`src/rtl/aom_overload_interlock.sv`:
```
// Purpose: trips the AOM drive path to a safe code and inhibits the laser on any overload error, and stays latched until the host clears it.
// Latency: all outputs are registered. Error to inhibit takes 1 cycle. Host strobe pass-through in RUN takes 1 cycle.
// Backpressure: none. While faulted, host strobes are dropped rather than queued.
module aom_overload_interlock #(
  parameter real         TCQ            = 0.1,          // simulation-only clock-to-q; registers here are zero-delay
  parameter int unsigned HOLDOFF_CYCLES = 100_000_000,  // minimum HOLD duration, 1..2^32-1
  parameter int unsigned FAULT_CNT_W    = 16
) (
  input  logic                   clk_i,
  input  logic                   rst_i,
  input  logic                   aom_trig_protect_i,
  input  logic                   aom_continuous_trig_err_i,
  input  logic                   aom_integral_trig_err_i,
  input  logic                   laser_aom_en_i,
  input  logic [11:0]            laser_aom_voltage_i,
  input  logic [11:0]            aom_safe_voltage_i,
  input  logic                   err_clear_i,
  output logic                   laser_aom_en_o,
  output logic [11:0]            laser_aom_voltage_o,
  output logic                   laser_out_inhibit_o,
  output logic [1:0]             fault_state_o,
  output logic [1:0]             fault_cause_o,
  output logic [FAULT_CNT_W-1:0] fault_cnt_o
);

  typedef enum logic [1:0] {
    ST_RUN      = 2'd0,
    ST_TRIP     = 2'd1,
    ST_HOLD     = 2'd2,
    ST_WAIT_CLR = 2'd3
  } state_e;

  // Last value of the holdoff counter before HOLD may exit.
  localparam logic [31:0] HOLD_LAST = 32'(HOLDOFF_CYCLES - 1);

  state_e                 state_q, state_d;
  logic                   en_q, en_d;
  logic [11:0]            volt_q, volt_d;
  logic                   inhibit_q, inhibit_d;
  logic [1:0]             cause_q, cause_d;
  logic [FAULT_CNT_W-1:0] cnt_q, cnt_d;
  logic [31:0]            hold_q, hold_d;

  logic [1:0] err_bits;
  logic       err_any;

  // bit0 continuous, bit1 integral; protect gates only new trips, not the clear check
  assign err_bits = {aom_integral_trig_err_i, aom_continuous_trig_err_i};
  assign err_any  = aom_trig_protect_i & (|err_bits);

  // Next-state and registered-output computation for the interlock FSM
  always_comb begin
    state_d   = state_q;
    en_d      = 1'b0;
    volt_d    = volt_q;
    inhibit_d = inhibit_q;
    cause_d   = cause_q;
    cnt_d     = cnt_q;
    hold_d    = hold_q;
    unique case (state_q)
      ST_RUN: begin
        if (err_any) begin
          // trip wins over a same-cycle host strobe: the safe code is strobed instead
          state_d   = ST_TRIP;
          en_d      = 1'b1;
          volt_d    = aom_safe_voltage_i;
          inhibit_d = 1'b1;
          cause_d   = err_bits;
          if (cnt_q != {FAULT_CNT_W{1'b1}}) cnt_d = cnt_q + 1'b1;
        end else begin
          en_d = laser_aom_en_i;
          if (laser_aom_en_i) volt_d = laser_aom_voltage_i;
        end
      end
      ST_TRIP: begin
        state_d = ST_HOLD;
        hold_d  = '0;
        if (err_any) cause_d = cause_q | err_bits;
      end
      ST_HOLD: begin
        if (err_any) begin
          // a fresh error restarts the holdoff but is not a new trip
          hold_d  = '0;
          cause_d = cause_q | err_bits;
        end else if (hold_q == HOLD_LAST) begin
          state_d = ST_WAIT_CLR;
          hold_d  = '0;
        end else begin
          hold_d = hold_q + 32'd1;
        end
      end
      ST_WAIT_CLR: begin
        if (err_clear_i && (err_bits == 2'b00)) begin
          state_d   = ST_RUN;
          inhibit_d = 1'b0;
          cause_d   = 2'b00;
        end
      end
      default: state_d = ST_RUN;
    endcase
  end

  // State and output registers with synchronous reset
  always_ff @(posedge clk_i) begin
    if (rst_i) begin
      state_q   <= ST_RUN;
      en_q      <= 1'b0;
      volt_q    <= '0;
      inhibit_q <= 1'b0;
      cause_q   <= '0;
      cnt_q     <= '0;
      hold_q    <= '0;
    end else begin
      state_q   <= state_d;
      en_q      <= en_d;
      volt_q    <= volt_d;
      inhibit_q <= inhibit_d;
      cause_q   <= cause_d;
      cnt_q     <= cnt_d;
      hold_q    <= hold_d;
    end
  end

  assign laser_aom_en_o      = en_q;
  assign laser_aom_voltage_o = volt_q;
  assign laser_out_inhibit_o = inhibit_q;
  assign fault_state_o       = state_q;
  assign fault_cause_o       = cause_q;
  assign fault_cnt_o         = cnt_q;

endmodule
```
`config.mk`:
```
export PLATFORM = asap7
export DESIGN_NAME = aom_overload_interlock
export DESIGN_NICKNAME = d
export VERILOG_FILES = /design/src/rtl/aom_overload_interlock.sv
export SDC_FILE = /design/constraint.sdc
export NUM_CORES = 1
export LEC_CHECK = 0
export ABC_AREA = 1
export BUFFER_PORTS_ARGS = -buffer_cell BUFx2_ASAP7_75t_R
export CAP_MARGIN = 20
export CORE_MARGIN = 1
export CORE_UTILIZATION = 50
export CORNER = BC
export CTS_CLUSTER_DIAMETER = 5
export CTS_CLUSTER_SIZE = 30
export DETAILED_ROUTE_END_ITERATION = 8
export GPL_TIMING_DRIVEN = 0
export PLACE_DENSITY = 0.72
export SETUP_SLACK_MARGIN = 2.0
export SYNTH_ARGS = -nofsm -noshare
export SYNTH_HDL_FRONTEND = slang
export SYNTH_SLANG_ARGS = --single-unit
```
`constraint.sdc`:
```
# times in ps, capacitances in fF
create_clock -name clk_i -period 320 [get_ports clk_i]
set_input_delay 32 -clock clk_i [delete_from_list [all_inputs] [get_ports clk_i]]
set_output_delay 32 -clock clk_i [all_outputs]
set_load 1 [all_outputs]
```
# Word level (Yosys, flattened, before mapping)
# Cells that the tools add are included.
[op_classes]
mux = 17
n_div = 0
n_lt_le_gt_ge = 0
add_sub_neg = 2
n_eq_ne = 10
bitwise_logic = 3
reduce_logical = 14
n_mul = 0
n_shift = 0
[op_table]
columns = ["op", "count"]
rows = [
  ["32-bit two-way mux", 2],
  ["32-bit case mux with 2 select lines", 1],
  ["32-bit by 1-bit adder with 32-bit output, second input constant", 1],
  ["32-bit by 27-bit equality test with 1-bit output, second input constant", 1],
  ["12-bit two-way mux", 2],
  ["16-bit by 1-bit adder with 16-bit output, second input constant", 1],
  ["16-bit != test, second input constant", 1],
  ["2-bit two-way mux", 6],
  ["3-bit AND reduction", 3],
  ["2-bit != test, second input constant", 4],
  ["2-bit case mux with 4 select lines", 1],
  ["2-bit case mux with 3 select lines", 1],
  ["2-bit nonzero test", 3],
  ["2-bit OR reduction", 3],
  ["2-bit equality test, second input constant", 2],
  ["2-bit logical NOT", 2],
  ["4-bit AND reduction", 1],
  ["1-bit two-way mux", 3],
  ["2-bit by 1-bit equality test with 1-bit output, second input constant", 1],
  ["2-bit by 1-bit != test with 1-bit output, second input constant", 1],
  ["2-bit bitwise OR", 1],
  ["1-bit case mux with 2 select lines", 1],
  ["2-bit AND reduction", 1],
  ["1-bit AND", 1],
  ["other kinds (2)", 2],
]
[word_totals]
latchBits = 0
rom_bits = 0
input_bits = 31
ramBits = 0
elab_cells = 53
memories = 0
output_inout_bits = 34
regBits = 66

# Longest topological paths before layout
[logic_depth]
word_depth = 4
mapped_depth = 10
ltp_nobuf = 9

# Worst setup path after synthesis
# No wires, ideal clock.
[synth_timing]
path_kind = "flip-flop to flip-flop"
startpoint = "register hold_q[0]"
endpoint = "register hold_q[30]"
setup_time_ps = 15.3
arrival_ps = 216.0
stages_incl_launch_ff = 10
period_less_slack_ps = 231.2
n_path_buf = 1
slack_ps = 88.8
t_required_ps = 304.7
cell_sequence = "DFFHQNx1 -> NOR2x2 -> NAND2x2 -> NOR2x2 -> NAND2x2 -> OAI21x1 -> NOR2x2 -> OAI21x1 -> BUFx12f -> NOR2x2"
[synth_between]
elab_chain_len = 4
word_cells_on_any_way = 5
cone_classes = "add/sub (1); eq/ne (1); mux (3)"
[synth_lines]
columns = ["item", "line", "rtl"]
rows = [
  ["start, declared", "42", "logic [31:0] hold_q, hold_d;"],
  ["start signal, assigned", "120", "hold_q <= hold_d;"],
  ["32-bit by 1-bit adder with 32-bit output / 32-bit by 27-bit equality test with 1-bit output (equally long branches)", "89, 85", ""],
  ["32-bit two-way mux *", "85", "end else if (hold_q == HOLD_LAST) begin"],
  ["32-bit two-way mux *", "81", "if (err_any) begin"],
  ["32-bit case mux with 2 select lines *", "60", "unique case (state_q)"],
]
# Mark *: on every way between the ends. The rest lies on a longest branch, timed or not.
# A chain may end at the register's enable or synchronous reset.

# Worst setup path after layout
[layout_timing]
startpoint = "register hold_q[0]"
endpoint = "register hold_q[10]"
# Same word-level chain as after synthesis.

==> summary.txt <==
Yosys
  • Synth Flop Type: DFFHQNx1
  • Syn nets: 561
  • Synth Cell Area: 63.2 um^2
  • Post-synthesis sequential area ratio: 30.5%
  • Avg Cell Area, Syn: 0.119 um^2
  • Synth cell types: 26
  • Post-synthesis async set-or-reset flop share: 0%
  • Yosys warns: 1
  • Post-synthesis cell count: 530
  • Seq cells post-synth: 66

Drt
  • Via count: 4259
  • Wire per inst: 1.63 um
  • Detailed Routing Iterations Pass 1: 4
  • Vias per Instance: 6.18
  • DRC: 0
  • Antenna Violating Nets Remaining: 0
  • Iteration-0 DRC Markers: 59
  • WL final: 1130 um

Die
  • Die H: 13.2 um
  • Core Area: 124 um^2
  • Initial core utilization: 51.1%
  • I/O pin total: 65
  • Die Wd: 13.2 um
  • Row Count: 41
  • Die footprint: 175 um^2

STA
  • Hold Slack: 2.66 ps
  • Tmin final: 257 ps
  • Final Hold Vio Count: 0
  • Max-slew headroom: 75.9%
  • Period Utilization, post-route: 80.2%
  • Fmax: 3900 MHz
  • Count of final max-slew check failures: 0
  • RSZ-0062 raised after global routing: no
  • Final setup viols: 0
  • Clock Skew: 2.90 ps
  • Worst Tran Pin Value: 77.2 ps
  • Setup TNS: 0 ps

Clocking
  • CTS Hold Buffers Added: 0
  • Clock Path Buffers: 2
  • Setup Buffers After CTS: 0
  • Clk root buf: BUFx4
  • Resized cells post-CTS: 0
  • Clock sink count: 66
  • CTS tree: done
  • Clk slew on worst S/H paths: 16 ps
  • H-tree depth: 3
  • Total CTS buffers: 9
  • Worst skew pair latency: 46 ps

Setup path
  • CP bufs+invs: 1
  • CP max-delay cell: DFFHQNx1
  • CP startpoint kind: register
  • Cell mode on critical path: NOR2x2
  • Delay-heaviest family, CP: simple AND/OR/NAND/NOR gates
  • Cells on worst reg2reg path: 9
  • Critical Path RT: 358 ps
  • Setup CP Type: register to register
  • Critical Path AT: 294 ps
  • Worst Setup End Kind: register
  • WP depth: 9
  • Largest stage delay on the critical path: 49 ps
  • Max FO, Critical Path: 10
  • CP Cell Sequence: NOR2x2 > NAND2x2 > NOR2x2 > NAND2x2 > OAI21x1 > NOR2x2 > OAI21x1 > BUFx12f > NOR2x2

Finish
  • Most frequent cells in the layout: 83 x NOR2x1, 79 x INVx1, 76 x NAND2x1, 76 x BUFx2, 66 x DFFHQNx1
  • Final Core Density: 58.1%
  • Layout Nets: 635
  • Most common cell after layout, fill and taps aside: NOR2x1
  • Layout cell share with drive strength beyond 1: 33.8%
  • Ant diodes: 0
  • Area Overhead vs Synth: 13.7%

Placement
  • Post-detail-place hpwl: 900 um
  • Port bufs: 63
  • GP Congestion: 0.553

Power and ir drop
  • P_leak: 41.9 nW
  • Tot Pwr: 0.821 mW
  • Worst vdd ir: 5.95 mV
  • PD cells: 11400 nW/um^2

Global routing
  • Gr ovfl total: 0
  • First-pass GRT wire length: 1890 um
  • Tot GR Track Use: 8.24%
  • Vias in the first global route: 4237
  • Pin count of the biggest net entering global routing: 11

Hold path
  • Number of stages on the worst hold path: 2
  • Worst Hold Class: input port to register

Outcome
  • Status: complete, no violations

Run
  • Max Cap Violations: 0
sequential cells by signal, summed over array words and instances (netlist names):
register / cells
laser_aom_en_o: 1
fault_state_o: 2
laser_aom_voltage_o: 12
fault_cause_o: 2
laser_out_inhibit_o: 1
fault_cnt_o: 16
hold_q: 32
worst paths after layout:
check	slack (ps)	startpoint	endpoint
worst min register to register	39	fault_cnt_o[15]	fault_cnt_o[15]
worst max-delay path	63	hold_q[0]	hold_q[10]
worst min-delay path	3	rst_i	fault_cnt_o[7]
worst max register to register	63	hold_q[0]	hold_q[10]
metal layers:
layer,global-route usage (%),wire length (um)
M2,18.1,442
M5,3.52,46
M6,0,0
M3,15.9,537
M7,0,0
M4,3.06,100
cells in the mapped netlist (4+ instances only):
| cell | instances | area (um^2) |
|---|---|---|
| XNOR2x2 | 8 | 1.28 |
| AO21x1 | 13 | 1.14 |
| NOR3x1 | 5 | 0.802 |
| AND2x2 | 35 | 3.06 |
| BUFx2 | 13 | 0.948 |
| DFFHQNx1 | 66 | 19.2 |
| AND4x1 | 5 | 0.510 |
| NAND3x1 | 9 | 1.44 |
| OR4x1 | 4 | 0.408 |
| OA21x2 | 11 | 1.12 |
| NOR2x2 | 24 | 3.50 |
| AND3x1 | 9 | 0.787 |
| OAI21x1 | 17 | 1.98 |
| OA211x2 | 13 | 1.52 |
| XOR2x2 | 11 | 1.76 |
| INVx1 | 79 | 3.46 |
| OR2x2 | 5 | 0.437 |
| NAND2x1 | 76 | 6.65 |
| AOI21x1 | 33 | 3.85 |
| NOR2x1 | 83 | 7.26 |
kinds of logic (layout without fill, tap and decap cells):
logic type      count (synthesis)  count (layout)  share of synthesized area, %
buf+inv                        95             172                          7.94
flops                          66              66                          30.5
simple gates                  258             258                          40.0
compound gates                 92              92                          16.8
xor+xnor                       19              19                          4.82
power breakdown:
| part | internal [mW] | switching (mW) |
|---|---|---|
| Sequential | 0.344 | 0.0133 |
| Clock | 0.125 | 0.111 |
| Combinational | 0.0927 | 0.134 |
| Total | 0.562 | 0.258 |
metrics by stage:
step | cells | setup WS [ps] | cell area [um^2]
6_report | 689 | 63.5 | 71.9
5_1_grt | 689 | 53.0 | 71.9
4_1_cts | 689 | 65.4 | 71.9
3_5_place_dp | 675 | 62.3 | 70.2
3_3_place_gp | 675 | 65.1 | 70.2
2_1_floorplan | 530 | 88.8 | 63.2
layout make-up:
type                    count  area, um^2
plain buffers              16        1.56
clock buffers              13        1.62
clock inverters             1      0.0729
fillers                   717        51.9
inverters                  79        3.46
multi-input cells         369        38.9
flip-flops and latches     66        19.2
well taps                  82        2.39
repair buffers             63        4.59
Power figures use the tool's default switching activity.
